This design was run with modified .lib files in place of the original ASAP7 PDK's. Gate delays, capacitances and power were changed (see the excerpt below), so these are not the results of the original ASAP7. The PDK's .lef, .gds and wire RC files are unchanged.

### config.mk
export PLATFORM = asap7
export DESIGN_NAME = backtrack_engine
export DESIGN_NICKNAME = d
export VERILOG_FILES = /design/src/rtl/sat_pkg.sv /design/src/rtl/backtrack_engine.sv
export SDC_FILE = /design/constraint.sdc
export NUM_CORES = 1
export LEC_CHECK = 0
export ABC_AREA = 1
export BUFFER_PORTS_ARGS = -buffer_cell BUFx2_ASAP7_75t_R
export CORE_MARGIN = 2.5
export CORE_UTILIZATION = 56
export CORNER = TC
export CTS_BUF_LIST = BUFx8_ASAP7_75t_R BUFx16f_ASAP7_75t_R
export CTS_CLUSTER_SIZE = 30
export DETAILED_ROUTE_END_ITERATION = 12
export PLACE_DENSITY = 0.82
export SYNTH_ARGS = -nofsm -noshare
export SYNTH_HDL_FRONTEND = slang
export SYNTH_SLANG_ARGS = --single-unit
export TC_NLDM_LIB_FILES = /design/modified/asap7sc7p5t_AO_RVT_TT_nldm_211120.lib /design/modified/asap7sc7p5t_INVBUF_RVT_TT_nldm_220122.lib /design/modified/asap7sc7p5t_OA_RVT_TT_nldm_211120.lib /design/modified/asap7sc7p5t_SIMPLE_RVT_TT_nldm_211120.lib /design/modified/asap7sc7p5t_SEQ_RVT_TT_nldm_220123.lib
### constraint.sdc
# times in ps, capacitances in fF
create_clock -name clock -period 190 [get_ports clock]
set_input_delay 19 -clock clock [delete_from_list [all_inputs] [get_ports clock]]
set_output_delay 19 -clock clock [all_outputs]
set_load 1 [all_outputs]
### src/rtl/sat_pkg.sv
// Shared DPLL definitions: trail entry layout, trace-table encodings and
// the backtrack controller state type.
package sat_pkg;

  localparam int VAR_IDX_MSB = 8;

  localparam logic TYPE_DECIDED = 1'b0;
  localparam logic TYPE_FORCED  = 1'b1;
  localparam logic RW_POP       = 1'b0;
  localparam logic RW_PUSH      = 1'b1;

  typedef struct packed {
    logic                 entry_type;
    logic                 val;
    logic [VAR_IDX_MSB:0] variable;
  } trail_entry_t;

  typedef enum logic [2:0] {
    ST_IDLE     = 3'd0,
    ST_POP_REQ  = 3'd1,
    ST_POP_WAIT = 3'd2,
    ST_EVAL     = 3'd3,
    ST_PUSH     = 3'd4,
    ST_FINISH   = 3'd5
  } bt_state_t;

endpackage

### src/rtl/backtrack_engine.sv
// Conflict backtracker: unwinds the trace stack to the latest decision,
// clears each popped variable and re-pushes the flipped decision as forced.
module backtrack_engine
  import sat_pkg::*;
#(
  parameter int NUM_VARIABLE     = 128,
  parameter int VARIABLE_INDEXES = VAR_IDX_MSB
) (
  input  logic                                clock,
  input  logic                                reset_n,
  input  logic                                start,
  output logic                                busy,
  output logic                                done,
  output logic                                unsat,
  output logic [VARIABLE_INDEXES:0]           flip_var,
  output logic                                flip_val,
  output logic [$clog2(NUM_VARIABLE+1)-1:0]   pop_count,
  output logic                                tt_en,
  output logic                                tt_rw,
  output logic                                tt_type_in,
  output logic                                tt_val_in,
  output logic [VARIABLE_INDEXES:0]           tt_variable,
  input  logic                                tt_type_out,
  input  logic                                tt_val_out,
  input  logic [VARIABLE_INDEXES:0]           tt_variable_out,
  input  logic                                tt_empty,
  output logic                                asg_clr,
  output logic                                asg_set,
  output logic [VARIABLE_INDEXES:0]           asg_idx,
  output logic                                asg_val
);

  localparam int IW   = VARIABLE_INDEXES + 1;
  localparam int PC_W = $clog2(NUM_VARIABLE + 1);

  bt_state_t    state_r;
  trail_entry_t cap_r;

  // Controller FSM; every output is registered and set on entry to the state that owns it.
  always_ff @(posedge clock or negedge reset_n) begin
    if (!reset_n) begin
      state_r     <= ST_IDLE;
      cap_r       <= '{entry_type: 1'b0, val: 1'b0, variable: {IW{1'b0}}};
      busy        <= 1'b0;
      done        <= 1'b0;
      unsat       <= 1'b0;
      flip_var    <= {IW{1'b0}};
      flip_val    <= 1'b0;
      pop_count   <= {PC_W{1'b0}};
      tt_en       <= 1'b0;
      tt_rw       <= RW_POP;
      tt_type_in  <= TYPE_DECIDED;
      tt_val_in   <= 1'b0;
      tt_variable <= {IW{1'b0}};
      asg_clr     <= 1'b0;
      asg_set     <= 1'b0;
      asg_idx     <= {IW{1'b0}};
      asg_val     <= 1'b0;
    end else begin
      tt_en   <= 1'b0;
      asg_clr <= 1'b0;
      asg_set <= 1'b0;
      done    <= 1'b0;
      case (state_r)
        ST_IDLE: begin
          if (start) begin
            busy      <= 1'b1;
            pop_count <= {PC_W{1'b0}};
            if (tt_empty) begin
              state_r <= ST_FINISH;
              unsat   <= 1'b1;
            end else begin
              state_r <= ST_POP_REQ;
              unsat   <= 1'b0;
              tt_en   <= 1'b1;
              tt_rw   <= RW_POP;
            end
          end else begin
            busy <= 1'b0;
          end
        end
        ST_POP_REQ: begin
          state_r <= ST_POP_WAIT;
        end
        ST_POP_WAIT: begin
          cap_r   <= '{entry_type: tt_type_out, val: tt_val_out, variable: tt_variable_out};
          state_r <= ST_EVAL;
          asg_clr <= 1'b1;
          asg_idx <= tt_variable_out;
          if (pop_count != {PC_W{1'b1}}) begin
            pop_count <= pop_count + {{(PC_W-1){1'b0}}, 1'b1};
          end else begin
            pop_count <= pop_count;
          end
        end
        ST_EVAL: begin
          if (cap_r.entry_type == TYPE_FORCED) begin
            if (tt_empty) begin
              state_r <= ST_FINISH;
              unsat   <= 1'b1;
              done    <= 1'b1;
            end else begin
              state_r <= ST_POP_REQ;
              tt_en   <= 1'b1;
              tt_rw   <= RW_POP;
            end
          end else begin
            state_r     <= ST_PUSH;
            tt_en       <= 1'b1;
            tt_rw       <= RW_PUSH;
            tt_type_in  <= TYPE_FORCED;
            tt_val_in   <= ~cap_r.val;
            tt_variable <= cap_r.variable;
            asg_set     <= 1'b1;
            asg_idx     <= cap_r.variable;
            asg_val     <= ~cap_r.val;
            flip_var    <= cap_r.variable;
            flip_val    <= ~cap_r.val;
          end
        end
        ST_PUSH: begin
          state_r <= ST_FINISH;
          unsat   <= 1'b0;
          done    <= 1'b1;
        end
        ST_FINISH: begin
          // The empty-stack path enters here without done, so it spends one extra cycle.
          if (done) begin
            state_r <= ST_IDLE;
            busy    <= 1'b0;
          end else begin
            done <= 1'b1;
          end
        end
        default: begin
          state_r <= ST_IDLE;
          busy    <= 1'b0;
        end
      endcase
    end
  end

endmodule
### asap7_excerpts/config.mk
# Some lines of asap7/config.mk
# A value set with ?= is a default, which the design's own settings replace.
export DONT_USE_CELLS          = *x1p*_ASAP7* *xp*_ASAP7*
export DONT_USE_CELLS          += SDF* ICG*
export IO_PLACER_H             ?= M4
export IO_PLACER_V             ?= M5
export MIN_ROUTING_LAYER       ?= M2
export MIN_CLK_ROUTING_LAYER   ?= M4
export MAX_ROUTING_LAYER       ?= M7
### asap7_excerpts/tech.lef
# Some lines of asap7/lef/asap7_tech_1x_201209.lef
LAYER M2
  TYPE ROUTING ;
  DIRECTION HORIZONTAL ;
  WIDTH 0.018 ;
  PITCH 0.045 0.036 ;
END M2
LAYER M3
  TYPE ROUTING ;
  DIRECTION VERTICAL ;
  PITCH 0.036 ;
  WIDTH 0.018 ;
END M3
LAYER M4
  TYPE ROUTING ;
  DIRECTION HORIZONTAL ;
  PITCH 0.048 ;
  WIDTH 0.024 ;
END M4
LAYER M5
  TYPE ROUTING ;
  DIRECTION VERTICAL ;
  PITCH 0.048 ;
  WIDTH 0.024 ;
END M5
LAYER M6
  TYPE ROUTING ;
  DIRECTION HORIZONTAL ;
  PITCH 0.064 ;
  WIDTH 0.032 ;
END M6
LAYER M7
  TYPE ROUTING ;
  DIRECTION VERTICAL ;
  PITCH 0.064 ;
  WIDTH 0.032 ;
  TYPE ROUTING ;
  DIRECTION VERTICAL ;
END M7
# Some lines of asap7/lef/asap7sc7p5t_28_R_1x_220121a.lef
SITE asap7sc7p5t
  CLASS CORE ;
  SIZE 0.054 BY 0.270 ;
END asap7sc7p5t
### asap7_excerpts/setRC.tcl
# Some lines of asap7/setRC.tcl
# Resistance in kohm and capacitance in fF, per um of wire. Final timing uses extracted values instead.
set_layer_rc -layer M2 -resistance 4.62311E-02 -capacitance 1.84542E-01
set_layer_rc -layer M3 -resistance 3.63251E-02 -capacitance 1.53955E-01
set_layer_rc -layer M4 -resistance 2.03083E-02 -capacitance 1.89434E-01
set_layer_rc -layer M5 -resistance 1.93005E-02 -capacitance 1.71593E-01
set_layer_rc -layer M6 -resistance 1.18619E-02 -capacitance 1.76146E-01
set_layer_rc -layer M7 -resistance 1.25311E-02 -capacitance 1.47030E-01
set_wire_rc -signal -resistance 3.23151E-02 -capacitance 1.73323E-01
set_wire_rc -clock -resistance 5.13971E-02 -capacitance 1.44549E-01
### asap7_excerpts/modified/cells.lib
/* modified .lib (not the original values) */
/* Excerpt of the modified library that the flow read. Cells: for some kinds of gate, the type with
   the most total area after synthesis of run 1. Some cells of the worst setup path after layout of
   run 1 are included. Some of that path's arcs have their delay table, with only the index points
   near the path's slews and loads. Of an arc's conditions, only those that set its delay on the
   path are kept. The other tables are samples, cut to their first index points. All files have the
   units and conditions of the first. Other cells, attributes and tables are omitted. */
/* /design/modified/asap7sc7p5t_AO_RVT_TT_nldm_211120.lib (modified) */
library (asap7sc7p5t_AO_RVT_TT_nldm_211120) {
  delay_model : table_lookup;
  capacitive_load_unit (1,ff);
  leakage_power_unit : "1pW";
  time_unit : "1ps";
  voltage_unit : "1V";
  nom_voltage : 0.7;
  lu_table_template (delay_template_7x7_x1) {
    variable_1 : input_net_transition;
    variable_2 : total_output_net_capacitance;
  }
  cell (AO21x1_ASAP7_75t_R) {
    area : 0.08748;
    leakage_power () {
      value : 98.2797;
    }
    pin (Y) {
      direction : output;
      function : "(A1 * A2) + (B)";
      max_capacitance : 46.08;
      timing () {
        related_pin : "A1";
        timing_sense : positive_unate;
        timing_type : combinational;
        cell_rise (delay_template_7x7_x1) {
          index_1 ("5, 10");
          index_2 ("0.72, 1.44");
          values ( \
            "14.8091, 17.7157", \
            "15.7931, 18.6983" \
          );
        }
      }
    }
    pin (A1) {
      direction : input;
      capacitance : 0.795116;
    }
    pin (A2) {
      direction : input;
      capacitance : 0.815129;
    }
    pin (B) {
      direction : input;
      capacitance : 0.816154;
    }
  }
}
/* /design/modified/asap7sc7p5t_INVBUF_RVT_TT_nldm_220122.lib (modified) */
library (asap7sc7p5t_INVBUF_RVT_TT_nldm_211120) {
  lu_table_template (delay_template_7x7_x1) {
    variable_1 : input_net_transition;
    variable_2 : total_output_net_capacitance;
  }
  cell (BUFx2_ASAP7_75t_R) {
    area : 0.0729;
    leakage_power () {
      value : 98.2267;
    }
    pin (Y) {
      direction : output;
      function : "A";
      max_capacitance : 92.16;
      timing () {
        related_pin : "A";
        timing_sense : positive_unate;
        timing_type : combinational;
        cell_rise (delay_template_7x7_x1) {
          index_1 ("5, 10");
          index_2 ("1.44, 2.88, 5.76");
          values ( \
            "13.5399, 16.1908, 20.9678", \
            "14.9612, 17.5564, 22.4209" \
          );
        }
      }
    }
    pin (A) {
      direction : input;
      capacitance : 0.812104;
    }
  }
  cell (INVx1_ASAP7_75t_R) {
    area : 0.04374;
    leakage_power () {
      value : 38.8807;
    }
    pin (Y) {
      direction : output;
      function : "!A";
      max_capacitance : 46.08;
      timing () {
        related_pin : "A";
        timing_sense : negative_unate;
        timing_type : combinational;
        cell_rise (delay_template_7x7_x1) {
          index_1 ("20, 40, 80, 160");
          index_2 ("1.44, 2.88, 5.76, 11.52");
          values ( \
            "11.7568, 16.2967, 24.9923, 42.3822", \
            "15.9379, 21.7418, 30.7707, 48.135", \
            "21.6549, 29.8303, 41.8261, 60.024", \
            "29.4946, 40.857, 57.5735, 81.697" \
          );
        }
      }
    }
    pin (A) {
      direction : input;
      capacitance : 0.954689;
    }
  }
}
/* /design/modified/asap7sc7p5t_OA_RVT_TT_nldm_211120.lib (modified) */
library (asap7sc7p5t_OA_RVT_TT_nldm_211120) {
  lu_table_template (delay_template_7x7_x1) {
    variable_1 : input_net_transition;
    variable_2 : total_output_net_capacitance;
  }
  power_lut_template (power_template_7x7_x1) {
    variable_1 : input_transition_time;
    variable_2 : total_output_net_capacitance;
  }
  cell (OAI21x1_ASAP7_75t_R) {
    area : 0.11664;
    leakage_power () {
      value : 102.262;
    }
    pin (Y) {
      direction : output;
      function : "(!A1 * !A2) + (!B)";
      max_capacitance : 46.08;
      timing () {
        related_pin : "B";
        timing_sense : negative_unate;
        timing_type : combinational;
        when : "(!A1 * A2)";
        cell_rise (delay_template_7x7_x1) {
          index_1 ("10, 20, 40");
          index_2 ("0.72, 1.44");
          values ( \
            "3.80126, 4.61268", \
            "5.0302, 6.13825", \
            "6.69135, 8.26995" \
          );
        }
      }
      internal_power () {
        related_pin : "B";
        when : "(!A1 * A2)";
        rise_power (power_template_7x7_x1) {
          index_1 ("5, 10");
          index_2 ("0.72, 1.44");
          values ( \
            "0.445421, 0.450205", \
            "0.432447, 0.441111" \
          );
        }
      }
    }
    pin (A1) {
      direction : input;
      capacitance : 1.37938;
    }
    pin (A2) {
      direction : input;
      capacitance : 1.1811;
    }
    pin (B) {
      direction : input;
      capacitance : 1.55086;
    }
  }
}
/* /design/modified/asap7sc7p5t_SIMPLE_RVT_TT_nldm_211120.lib (modified) */
library (asap7sc7p5t_SIMPLE_RVT_TT_nldm_211120) {
  lu_table_template (delay_template_7x7_x1) {
    variable_1 : input_net_transition;
    variable_2 : total_output_net_capacitance;
  }
  power_lut_template (power_template_7x7_x1) {
    variable_1 : input_transition_time;
    variable_2 : total_output_net_capacitance;
  }
  cell (AND2x2_ASAP7_75t_R) {
    area : 0.08748;
    leakage_power () {
      value : 118.331;
    }
    pin (Y) {
      direction : output;
      function : "(A * B)";
      max_capacitance : 92.16;
      timing () {
        related_pin : "A";
        timing_sense : positive_unate;
        timing_type : combinational;
        cell_rise (delay_template_7x7_x1) {
          index_1 ("5, 10");
          index_2 ("1.44, 2.88, 5.76");
          values ( \
            "10.9881, 13.0143, 16.5346", \
            "11.673, 13.6931, 17.227" \
          );
        }
      }
    }
    pin (A) {
      direction : input;
      capacitance : 0.729822;
    }
    pin (B) {
      direction : input;
      capacitance : 0.794746;
    }
  }
  cell (NAND2x1_ASAP7_75t_R) {
    area : 0.08748;
    leakage_power () {
      value : 73.9008;
    }
    pin (Y) {
      direction : output;
      function : "(!A) + (!B)";
      max_capacitance : 46.08;
      timing () {
        related_pin : "B";
        timing_sense : negative_unate;
        timing_type : combinational;
        cell_fall (delay_template_7x7_x1) {
          index_1 ("40, 80, 160");
          index_2 ("1.44, 2.88, 5.76");
          values ( \
            "9.97053, 13.6686, 19.3253", \
            "12.6189, 17.712, 25.4001", \
            "15.7062, 22.6945, 33.2217" \
          );
        }
      }
      internal_power () {
        related_pin : "B";
        rise_power (power_template_7x7_x1) {
          index_1 ("5, 10, 20");
          index_2 ("0.72, 1.44");
          values ( \
            "0.222979, 0.231849", \
            "0.214207, 0.221157", \
            "0.205529, 0.210817" \
          );
        }
      }
    }
    pin (A) {
      direction : input;
      capacitance : 1.0991;
    }
    pin (B) {
      direction : input;
      capacitance : 1.09927;
    }
  }
  cell (NOR2x1_ASAP7_75t_R) {
    area : 0.08748;
    leakage_power () {
      value : 67.2915;
    }
    pin (Y) {
      direction : output;
      function : "(!A * !B)";
      max_capacitance : 46.08;
      timing () {
        related_pin : "B";
        timing_sense : negative_unate;
        timing_type : combinational;
        cell_fall (delay_template_7x7_x1) {
          index_1 ("20, 40, 80");
          index_2 ("1.44, 2.88");
          values ( \
            "8.45544, 11.3242", \
            "11.1574, 14.9365", \
            "14.7975, 20.0095" \
          );
        }
      }
    }
    pin (A) {
      direction : input;
      capacitance : 1.36185;
    }
    pin (B) {
      direction : input;
      capacitance : 1.38336;
    }
  }
  cell (OR3x1_ASAP7_75t_R) {
    area : 0.08748;
    leakage_power () {
      value : 36.551;
    }
    pin (Y) {
      direction : output;
      function : "(A) + (B) + (C)";
      max_capacitance : 46.08;
      timing () {
        related_pin : "A";
        timing_sense : positive_unate;
        timing_type : combinational;
        cell_rise (delay_template_7x7_x1) {
          index_1 ("5, 10");
          index_2 ("0.72, 1.44, 2.88");
          values ( \
            "7.05149, 8.67345, 11.7558", \
            "7.93961, 9.5585, 12.6457" \
          );
        }
      }
    }
    pin (A) {
      direction : input;
      capacitance : 0.597424;
    }
    pin (B) {
      direction : input;
      capacitance : 0.558593;
    }
    pin (C) {
      direction : input;
      capacitance : 0.558881;
    }
  }
  cell (TIEHIx1_ASAP7_75t_R) {
    area : 0.04374;
    leakage_power () {
      value : 0.438416;
    }
    pin (H) {
      direction : output;
      function : "1";
    }
  }
  cell (XOR2x2_ASAP7_75t_R) {
    area : 0.16038;
    leakage_power () {
      value : 98.1109;
    }
    pin (Y) {
      direction : output;
      function : "(A * !B) + (!A * B)";
      max_capacitance : 92.16;
      timing () {
        related_pin : "A";
        timing_sense : positive_unate;
        timing_type : combinational;
        when : "!B";
        cell_rise (delay_template_7x7_x1) {
          index_1 ("5, 10, 20");
          index_2 ("1.44, 2.88, 5.76");
          values ( \
            "14.5583, 17.0273, 21.2588", \
            "15.3207, 17.788, 22.0195", \
            "16.7343, 19.1901, 23.4068" \
          );
        }
      }
    }
    pin (A) {
      direction : input;
      capacitance : 1.29838;
    }
    pin (B) {
      direction : input;
      capacitance : 1.37056;
    }
  }
}
/* /design/modified/asap7sc7p5t_SEQ_RVT_TT_nldm_220123.lib (modified) */
library (asap7sc7p5t_SEQ_RVT_TT_nldm_220123) {
  lu_table_template (delay_template_7x7) {
    variable_1 : input_net_transition;
    variable_2 : total_output_net_capacitance;
  }
  power_lut_template (passive_power_template_7x1) {
    variable_1 : input_transition_time;
  }
  cell (DFFASRHQNx1_ASAP7_75t_R) {
    area : 0.37908;
    leakage_power () {
      value : 118.308;
    }
    pin (QN) {
      direction : output;
      function : "IQN";
      max_capacitance : 46.08;
      timing () {
        related_pin : "CLK";
        timing_sense : non_unate;
        timing_type : rising_edge;
        cell_fall (delay_template_7x7) {
          index_1 ("5, 10, 20, 40");
          index_2 ("5.76, 11.52");
          values ( \
            "49.1936, 62.3786", \
            "50.2484, 63.4363", \
            "52.3, 65.489", \
            "55.7597, 68.9581" \
          );
        }
      }
    }
    pin (CLK) {
      direction : input;
      capacitance : 0.555479;
      internal_power () {
        when : "(!D * !RESETN * !SETN * !QN)";
        rise_power (passive_power_template_7x1) {
          index_1 ("5, 10");
          values ( \
            "0.291045, 0.287878" \
          );
        }
      }
    }
    pin (D) {
      direction : input;
      capacitance : 0.674015;
    }
    pin (RESETN) {
      direction : input;
      capacitance : 0.887748;
    }
    pin (SETN) {
      direction : input;
      capacitance : 1.29534;
    }
    ff (IQN,IQNN) {
      clear : "!SETN";
      clocked_on : "CLK";
      next_state : "!D";
      preset : "!RESETN";
    }
  }
}
Results with the modified .lib:
After elaboration in Yosys (flattened, before gate mapping):

Cells that the tools add are included.
Widths: inputs -> output; s select.

* output and inout bits: 46
* logic and storage cells: 77
* register bits after elaboration: 49

* reductions and logical operators: 13
* add/subtract/negate cells: 1
* mux-type cells: 32
* bitwise operators: 3
* eq/ne operators: 12

Operators by type and width (number)
* $pmux 3 s6: 1
* $pmux 9 s2: 1
* $mux 1: 17
* $mux 8: 2
* $pmux 8 s2: 1
* $mux 3: 4
* $ne 2x2->1 const B: 6
* $reduce_and 2->1: 5
* $mux 9: 1
* $pmux 1 s3: 3
* $add 8x1->8 const B: 1
* $ne 8x8->1 const B: 1
* $eq 3x2->1 const B: 2
* $eq 3x3->1 const B: 2
* $reduce_bool 2->1: 3
* $pmux 1 s2: 2
* $reduce_and 4->1: 1
* $reduce_or 4->1: 1
* $eq 3x1->1 const B: 1
* $logic_not 3->1: 1
* $not 1->1: 3
* $reduce_and 3->1: 1
* $reduce_bool 3->1: 1

Logic depth before layout (Yosys ltp):

Gate-level depths: netlist of run 1.

* word-level depth: 4
* gate-level depth with buffers: 8

Least setup slack after synthesis of run 1:

Ideal clock, no wire load.

* kind: reg2reg
* start point: reg state_r[0]
* end point: reg tt_variable[1]
* setup time: 11.0 ps
* slack: 41.5 ps
* arrival time: 137.5 ps
* clock period less this slack: 148.5 ps
* stages on the path, launching flop included: 8
* buffers on the path: 1
* data required time: 179.0 ps
* path through: DFFASRHQNx1 > NOR2x2 > AND2x4 > NAND2x2 > INVx3 > BUFx6f > NAND2x1 > OA21x2

* word-level cells in the longest chain between the ends: 2

RTL lines
* start, declared: line backtrack_engine.sv:36 `bt_state_t state_r;`
* start signal, assigned: line backtrack_engine.sv:42 `state_r <= ST_IDLE;`
* start signal, assigned: line backtrack_engine.sv:70 `state_r <= ST_FINISH;`
* start signal, assigned: line backtrack_engine.sv:73 `state_r <= ST_POP_REQ;`
* $eq 3x2->1: line backtrack_engine.sv:64 `case (state_r)`
* $reduce_and 2->1 (no source line)
* end signal, assigned: line backtrack_engine.sv:54 `tt_variable <= {IW{1'b0}};`
* end signal, assigned: line backtrack_engine.sv:113 `tt_variable <= cap_r.variable;`
* end, declared: line backtrack_engine.sv:22 `output logic [VARIABLE_INDEXES:0] tt_variable,`

No other way between the ends.
A chain may end at the register's enable or synchronous reset.

Final worst setup path of run 1:

* start point: reg state_r[2]
* end point: reg asg_idx[2]

* word-level cells in the longest chain between the ends: 3
* elaborated cells on any way between the ends: 6
* classes of those cells: 3 x eq/ne; 1 x mux; 2 x reduce/logical

RTL lines
* $eq 3x2->1: line backtrack_engine.sv:64
* $ne 2x2->1 (no source line) or $reduce_bool 2->1 (tied branches)
* $reduce_and 2->1 (no source line)
* end signal, assigned: line backtrack_engine.sv:57 `asg_idx <= {IW{1'b0}};`
* end signal, assigned: line backtrack_engine.sv:89 `asg_idx <= tt_variable_out;`
* end signal, assigned: line backtrack_engine.sv:115 `asg_idx <= cap_r.variable;`
* end, declared: line backtrack_engine.sv:29 `output logic [VARIABLE_INDEXES:0] asg_idx,`

Several ways; a longest one is shown, not always the timed one.

The excerpt's cells in the synthesized netlist of run 1:

Instances and area
* DFFASRHQNx1: number 49, area 18.575 µm²
* NAND2x1: number 39, area 3.412 µm²
* OAI21x1: number 27, area 3.149 µm²
* INVx1: number 42, area 1.837 µm²
* NOR2x1: number 18, area 1.575 µm²
* BUFx2: number 12, area 0.875 µm²
* AND2x2: number 8, area 0.700 µm²
* AO21x1: number 7, area 0.612 µm²
* OR3x1: number 5, area 0.437 µm²
* XOR2x2: number 1, area 0.160 µm²
* TIEHIx1: number 1, area 0.044 µm²
* other types (15): number 62, area 7.290 µm²
* total: number 271, area 38.666 µm²

Cell delays on the worst setup path of the routed design of run 1:

With extracted wires. A load is pins plus wire; the timer also models wire resistance, so a delay can differ from the table's value at that load.

* kind: reg2reg
* launch clock arrival: 40.5 ps

Arc by arc
* DFFASRHQNx1: arc CLK->QN, edges rise->fall, input wire delay 0.0 ps, input transition 16.1 ps, load 10.27 fF, arc delay 61.4 ps
* INVx1: arc A->Y, edges fall->rise, input wire delay 0.9 ps, input transition 55.3 ps, load 3.38 fF, arc delay 26.5 ps
* NOR2x1: arc B->Y, edges rise->fall, input wire delay 0.3 ps, input transition 32.8 ps, load 2.14 fF, arc delay 11.8 ps
* NAND2x2: arc A->Y, edges fall->rise, input wire delay 0.2 ps, input transition 16.5 ps, load 25.36 fF, arc delay 33.4 ps
* NAND2x1: arc B->Y, edges rise->fall, input wire delay 7.2 ps, input transition 78.8 ps, load 1.82 fF, arc delay 13.8 ps
* OAI21x1: arc B->Y, edges fall->rise, input wire delay 0.2 ps, input transition 17.5 ps, load 0.87 fF, arc delay 4.9 ps

* arrival time: 201.0 ps
* data required time: 219.4 ps
* slack: 18.4 ps

Results with the modified .lib:
==> impl_metrics.py, run 1 <==
metrics = {
    "placement": {
        "placement.io_buffers": 60,
        "dp_hpwl_um": 575,
        "placed_cells": 422,
        "preCtsSetupSlack_ps": 23.5,
        "globalplace.congestion": 0.529,
    },
    "detailed_routing": {
        "route.antenna.remaining_nets": 0,
        "first_pass_iters": 4,
        "routedWlPerCell_um": 1.66,
        "drt_iter0_drc": 68,
        "finalWirelength_um": 722,
        "vias": 2490,
        "vias_cell": 5.74,
        "drc_errors": 0,
    },
    "final_layout": {
        "flip_flop_and_latch_area_um2": 18.6,
        "leading_cell_type_in_the_layout_fill_and_taps_excluded": "BUFx2_ASAP7_75t_R",
        "layout-area-overhead-vs-synth_pct": 20.2,
        "fillerInstances": 369,
        "ratio_of_cells_with_drive_above_1_in_the_final_layout_pct": 35.3,
        "leading_cell_types_in_the_layout_fill_and_taps_excluded": "64 x BUFx2_ASAP7_75t_R, 49 x DFFASRHQNx1_ASAP7_75t_R, 49 x TIEHIx1_ASAP7_75t_R",
        "multi_input_area_um2": 15.7,
        "antenna_cells": 0,
        "final_std_cells_w_o_fill": 434,
        "finish.net_count": 388,
    },
    "sta": {
        "final_count_of_negative_setup_slack_endpoints": 0,
        "worst_slack_ps": 18.4,
        "slew_viol_final": 0,
        "headroom_to_the_max_slew_limit_pct": 75.4,
        "timing.final.crit_period_ps": 172,
        "worst_clock_skew_ps": 2.90,
        "holdWs_ps": 0.685,
        "fin_setup_tns_ps": 0,
        "layout_worst_path_cycle_share_pct": 90.3,
        "maximum_clock_frequency_mhz": 5830,
        "finalHoldViolCount": 0,
        "worst-slew-pin-transition_ps": 78.8,
        "unrepaired_setup_endpoints_after_global_routing": "no",
    },
    "clock_tree": {
        "cts.repair_timing.setup_buffer_count": 0,
        "clk_root_buffer_cell": "BUFx8_ASAP7_75t_R",
        "cts_buffers": 5,
        "clock_tree_from_tritoncts": "done",
        "clock_tree.htree_level_count": 2,
        "clkSlewWorstSetupHoldPaths_ps": 16,
        "clock_tree.buffer_depth": 2,
        "cts.hold.buffers_added": 3,
        "cts.sink_count": 49,
        "worstSkewPairLatency_ps": 42,
        "cts.repair.resized": 0,
    },
    "power_and_ir_drop": {
        "max-vdd-ir-drop_mv": 11.8,
        "p_leak_nw": 20.2,
        "pwr_density_cell_nw_per_um2": 45800,
    },
    "synth": {
        "synth_adder_area_share_pct": 0,
        "netlist_instances": 271,
        "synth_warnings": 1,
        "synthesis.area_um2": 38.7,
        "synth_compound_gate_area_share_pct": 18.7,
        "synth_comb_area_leader": "simple AND/OR/NAND/NOR gates",
        "post_synth_and_or_nand_nor_area_fraction_pct": 21.3,
        "proportion_of_synthesized_chip_area_in_sequential_cells_pct": 48.0,
        "yosys.area_share.xor_xnor_pct": 0.415,
        "syn_area_per_cell_um2": 0.143,
        "ys_types": 26,
        "synth.ff_latch_count": 49,
    },
    "floorplan": {
        "floorplan.initialDensity_pct": 57.8,
        "rows": 30,
        "die_area_um2": 177,
        "die_w_um": 13.3,
        "boundaryPins": 61,
        "design.core.area_um2": 66.9,
        "die_y_um": 13.3,
    },
    "critical_path": {
        "path_max_fanout": 18,
        "crit_arrival_ps": 201,
        "worst_path_cell_trace": "INVx1 > NOR2x1 > NAND2x2 > NAND2x1 > OAI21x1",
        "worst-endpoint-required_ps": 219,
        "worst_path_max_delay_cell": "DFFASRHQNx1_ASAP7_75t_R",
        "criticalPathCategory": "register to register",
        "critPathLaunchType": "register",
        "max_incr_delay_on_cp_ps": 61,
        "endpoint_kind": "register",
    },
    "global_routing": {
        "overflow": 0,
        "groute.layer.m3.usage_pct": 9.11,
        "grt_pass1_vias": 2327,
        "grt_first_pass_wirelength_um": 1180,
        "global_route.usage.m2_pct": 11.1,
        "gr-usage-all-layers_pct": 5.06,
        "grt-busiest-layer": "M2",
        "grt_start_max_net_pins": 38,
        "grt_use_m4_pct": 2.44,
    },
    "run_status": {
        "outcome": "complete, no violations",
    },
    "run": {
        "max_cap_violations": 0,
    },
    "min_path": {
        "hold_path_class": "input port to asynchronous set/reset pin",
    },
}
[path summary, 6_finish.rpt]
check,start,to,slack [ps],cells after the start
worst min register to register,tt_type_in$_DFFE_PN0P_,tt_type_in$_DFFE_PN0P_,34,1
worst max register to register,state_r[2]$_DFFE_PN0P_,asg_idx[2]$_DFFE_PN0P_,18,5
worst min-delay path,reset_n,busy$_DFFE_PN0P_,0.7,2
min in group clock,tt_variable_out[3],cap_r[3]$_DFFE_PN0P_,2,2
worst max-delay path,state_r[2]$_DFFE_PN0P_,asg_idx[2]$_DFFE_PN0P_,18,5
max in group asynchronous,reset_n,cap_r[0]$_DFFE_PN0P_,127,3
[layout make-up]
| type | instances | area share, % |
|---|---|---|
| clock buffer | 5 | 1.88 |
| clock inverter | 3 | 0.471 |
| tie | 49 | 4.61 |
| multi-input combinational | 156 | 33.7 |
| tap | 60 | 3.77 |
| inverter | 43 | 4.11 |
| sequential | 49 | 40.0 |
| timing repair buffer | 69 | 11.5 |
[worst max-delay path: cells and delay by family (launching register included)]
family | cells | cell delay, ps
flip-flops | 1 | 61
AND/OR/NAND/NOR | 3 | 59
buffers and inverters | 1 | 26
AO/OA/AOI/OAI | 1 | 5
[cell usage after synthesis]
| cell type | count | area (µm²) |
|---|---|---|
| OA211x2_ASAP7_75t_R | 1 | 0.117 |
| NOR2x1_ASAP7_75t_R | 18 | 1.57 |
| INVx1_ASAP7_75t_R | 42 | 1.84 |
| BUFx12f_ASAP7_75t_R | 3 | 0.787 |
| OR3x1_ASAP7_75t_R | 5 | 0.437 |
| BUFx2_ASAP7_75t_R | 12 | 0.875 |
| OA21x2_ASAP7_75t_R | 29 | 2.96 |
| OAI21x1_ASAP7_75t_R | 27 | 3.15 |
| AND4x1_ASAP7_75t_R | 2 | 0.204 |
| TIEHIx1_ASAP7_75t_R | 1 | 0.0437 |
| AO21x1_ASAP7_75t_R | 7 | 0.612 |
| BUFx4f_ASAP7_75t_R | 1 | 0.117 |
| BUFx3_ASAP7_75t_R | 3 | 0.262 |
| BUFx6f_ASAP7_75t_R | 3 | 0.437 |
| AND3x1_ASAP7_75t_R | 2 | 0.175 |
| XOR2x2_ASAP7_75t_R | 1 | 0.160 |
| INVx3_ASAP7_75t_R | 1 | 0.0729 |
| AND2x4_ASAP7_75t_R | 1 | 0.146 |
| NOR2x2_ASAP7_75t_R | 2 | 0.292 |
| AND2x2_ASAP7_75t_R | 8 | 0.700 |
| AO21x2_ASAP7_75t_R | 4 | 0.408 |
| DFFASRHQNx1_ASAP7_75t_R | 49 | 18.6 |
| NAND2x2_ASAP7_75t_R | 5 | 0.729 |
| NAND3x1_ASAP7_75t_R | 2 | 0.321 |
| NAND2x1_ASAP7_75t_R | 39 | 3.41 |
| OR2x2_ASAP7_75t_R | 3 | 0.262 |
[routing by layer]
layer	vias to the layer above	routed length (µm)	share of wire, %
M3	139	335	46
M4	39	83	11
M5	0	40	5.5
M7	-	0	0
M6	0	0	0
M2	1329	264	37
M1	983	-	-
[stage by stage]
step / power [mW] / utilization, % / cell area [µm²]
after floorplan: 1.66 / - / 40.8
after global placement: 1.82 / 67.4 / 45.1
after detailed placement: 1.83 / 67.4 / 45.1
after CTS: 2.15 / 69.3 / 46.4
after global routing: 2.21 / 69.4 / 46.5
final: 2.13 / 69.4 / 46.5
[kinds of logic (layout without fill, tap and decap cells)]
family                 count (synthesis)  after routing
XOR/XNOR                               1              1
buffers and inverters                 65            120
AO/OA/AOI/OAI                         68             68
flip-flops                            49             49
AND/OR/NAND/NOR                       87             87
other                                  1             49
[report_power, final]
group,switching (mW),internal [mW]
Clock,0.128,0.189
Sequential,0.148,0.531
Combinational,0.521,0.613
[state kept, by name, summed over array words and instances, names as in the netlist, 3 cells and up]
signal,count
cap_r,11
tt_variable,9
pop_count,8
state_r,3
asg_idx,9
Power figures use the tool's default switching activity.
==> run 2, diff against run 1 <==
ABC_AREA = default   (was 1)
CORE_UTILIZATION = 55   (was 56)
PLACE_DENSITY = 0.81   (was 0.82)
Results with the modified .lib:
==> run 2 against run 1 <==
  * The run now ends with negative hold slack unresolved
  * Design area fell by 1.0%
  * Synthesized area fell by 2.3%
  * Register-to-register slack worse by 8 ps
  * Critical path depth unchanged
  * Clock-buffer cell count stayed put
  * Global-route usage increased by 0.30 points
  * Critical path type unchanged
  * Critical endpoint is now pop_count[4]$_DFFE_PN0P_
  * Largest cell class unchanged
==> impl_metrics.py, run 2 <==
metrics = {
    "floorplan": {
        "design.core.area_um2": 64.3,
        "die_y_um": 13.3,
        "boundaryPins": 61,
        "floorplan.initialDensity_pct": 58.8,
        "die_w_um": 13.3,
        "die_area_um2": 177,
        "rows": 29,
    },
    "clock_tree": {
        "cts.repair.resized": 0,
        "clkSlewWorstSetupHoldPaths_ps": 16,
        "cts.sink_count": 49,
        "clk_root_buffer_cell": "BUFx8_ASAP7_75t_R",
        "cts.hold.buffers_added": 4,
        "worstSkewPairLatency_ps": 41,
        "cts_buffers": 5,
        "clock_tree.htree_level_count": 2,
        "clock_tree.buffer_depth": 2,
        "cts.repair_timing.setup_buffer_count": 0,
        "clock_tree_from_tritoncts": "done",
    },
    "synth": {
        "netlist_instances": 265,
        "synth_top_area_cell": "DFFASRHQNx1_ASAP7_75t_R",
        "synth.ff_latch_count": 49,
        "synth_warnings": 1,
        "syn_area_per_cell_um2": 0.143,
        "post-synth-top-area-fraction_pct": 49.2,
        "postSynth.asyncResetShare_pct": 100,
        "dominantRegCellSynth": "DFFASRHQNx1_ASAP7_75t_R",
        "synthesis.area_um2": 37.8,
        "yosys-top-cells-count": "49 x DFFASRHQNx1_ASAP7_75t_R, 49 x INVx1_ASAP7_75t_R, 20 x AOI21x1_ASAP7_75t_R",
        "synth.area.top_cells": "DFFASRHQNx1_ASAP7_75t_R 49%, AOI21x1_ASAP7_75t_R 6.2%, INVx1_ASAP7_75t_R 5.7%",
        "proportion_of_synthesized_chip_area_in_sequential_cells_pct": 49.2,
        "ys_types": 33,
    },
    "sta": {
        "worst_clock_skew_ps": 3.25,
        "headroom_to_the_max_slew_limit_pct": 72.7,
        "holdWs_ps": -2.13,
        "unrepaired_setup_endpoints_after_global_routing": "no",
        "slew_viol_final": 0,
        "fin_setup_tns_ps": 0,
        "layout_worst_path_cycle_share_pct": 94.8,
        "maximum_clock_frequency_mhz": 5550,
        "timing.final.crit_period_ps": 180,
        "final_count_of_negative_setup_slack_endpoints": 0,
        "finalHoldViolCount": 1,
        "worst-slew-pin-transition_ps": 87.3,
    },
    "critical_path": {
        "crit_arrival_ps": 210,
        "endpoint_kind": "register",
        "crit_path_start": "state_r[1]$_DFFE_PN0P_",
        "critPathLaunchType": "register",
        "path_max_fanout": 22,
        "criticalPathCategory": "register to register",
        "worst-endpoint-required_ps": 220,
        "worst_r2r_startpoint": "state_r[1]$_DFFE_PN0P_",
        "slack_of_the_worst_reg_to_reg_path_ps": 10,
    },
    "final_layout": {
        "ratio_of_cells_with_drive_above_1_in_the_final_layout_pct": 33.2,
        "antenna_cells": 0,
        "utilization_pct": 71.6,
        "largest_register_ff_count": 11,
        "leading_cell_types_in_the_layout_fill_and_taps_excluded": "65 x BUFx2_ASAP7_75t_R, 50 x INVx1_ASAP7_75t_R, 49 x DFFASRHQNx1_ASAP7_75t_R, 49 x TIEHIx1_ASAP7_75t_R, 20 x AOI21x1_ASAP7_75t_R",
        "layout_top_registers": "cap_r x11, asg_idx x9, tt_variable x9",
        "leading_cell_type_in_the_layout_fill_and_taps_excluded": "BUFx2_ASAP7_75t_R",
        "finish.net_count": 385,
        "layout-area-overhead-vs-synth_pct": 21.8,
        "largest-register": "cap_r",
        "final_std_cells_w_o_fill": 429,
        "fillerInstances": 370,
    },
    "detailed_routing": {
        "drc_errors": 0,
        "finalWirelength_um": 769,
        "vias": 2608,
        "first_pass_iters": 4,
        "drt_iter0_drc": 51,
        "route.antenna.remaining_nets": 0,
        "vias_cell": 6.08,
        "routedWlPerCell_um": 1.79,
    },
    "power_and_ir_drop": {
        "p_leak_nw": 19.3,
        "pwr_density_cell_nw_per_um2": 45800,
        "overall_power_after_layout_mw": 2.11,
        "max-vdd-ir-drop_mv": 12.1,
    },
    "global_routing": {
        "grt_pass1_vias": 2452,
        "grt_start_max_net_pins": 50,
        "gr-usage-all-layers_pct": 5.36,
        "overflow": 0,
        "grt_first_pass_wirelength_um": 1240,
    },
    "run": {
        "max_cap_violations": 0,
    },
    "run_status": {
        "outcome": "finished with violations",
        "violations": "negative hold slack",
    },
    "placement": {
        "globalplace.congestion": 0.536,
        "placement.io_buffers": 60,
        "dp_hpwl_um": 606,
        "placed_cells": 416,
    },
    "min_path": {
        "hold_path_class": "input port to asynchronous set/reset pin",
    },
}
run 2: cell types whose count changed after synthesis, moves of 5 or more:
cell	delta
OR4x1_ASAP7_75t_R	+13
AOI21x1_ASAP7_75t_R	+20
NOR2x1_ASAP7_75t_R	-5
OA21x2_ASAP7_75t_R	-22
INVx1_ASAP7_75t_R	+7
AO21x1_ASAP7_75t_R	+11
AND2x4_ASAP7_75t_R	+6
OAI21x1_ASAP7_75t_R	-21
NAND2x1_ASAP7_75t_R	-31
OA211x2_ASAP7_75t_R	+11
run 2: worst paths after layout:
| path | end | cells after the start |
|---|---|---|
| worst max-delay path | pop_count[4]$_DFFE_PN0P_ | 5 |
| worst min register to register | tt_type_in$_DFFE_PN0P_ | 1 |
| worst max register to register | pop_count[4]$_DFFE_PN0P_ | 5 |
| worst min-delay path | asg_idx[4]$_DFFE_PN0P_ | 2 |
| min in group clock | cap_r[4]$_DFFE_PN0P_ | 2 |
| max in group asynchronous | tt_variable[5]$_DFFE_PN0P_ | 2 |
run 2: layer usage:
metal / vias to the layer above / track usage, % / routed length (µm)
M4: 37 / 2.82 / 97
M2: 1397 / 11.3 / 269
M1: 1014 / - / -
M7: - / 0 / 0
M5: 2 / 2.12 / 42
M6: 0 / 0 / 0
M3: 158 / 10.1 / 359
run 2: report_power, final:
part           internal (mW)  switching [mW]  total (mW)
clock                  0.187           0.122       0.309
combinational          0.635           0.470        1.11
sequential             0.529           0.163       0.692
run 2: kinds of logic after synthesis:
logic type	synth area share [%]
simple gates	17.4
buf+inv	12.4
compound gates	20.4
other cells	0.116
xor+xnor	0.425
flops	49.2
run 2: critical path, stage by stage, from the launching register on:
cell	delay, ps
DFFASRHQNx1_ASAP7_75t_R	57
INVx2_ASAP7_75t_R	24
NAND2x2_ASAP7_75t_R	15
INVx3_ASAP7_75t_R	32
AOI21x1_ASAP7_75t_R	21
AOI22x1_ASAP7_75t_R	15
run 2: cell type report:
cell class / count / area (µm²) / area share [%]
Sequential cell: 49 / 18.6 / 40.4
Inverter: 53 / 2.42 / 5.26
Multi-Input combinational cell: 138 / 14.5 / 31.4
Timing Repair Buffer: 74 / 5.64 / 12.3
Clock inverter: 3 / 0.190 / 0.412
Tie cell: 49 / 2.14 / 4.66
Clock buffer: 5 / 0.875 / 1.90
Tap cell: 58 / 1.69 / 3.68
run 2: per-stage QoR:
step	setup WS [ps]	area (µm²)
after CTS	10.6	45.9
after global routing	4.18	46.0
after floorplan	29.5	39.9
final	9.97	46.0
after global placement	12.2	44.6
after detailed placement	7.96	44.6
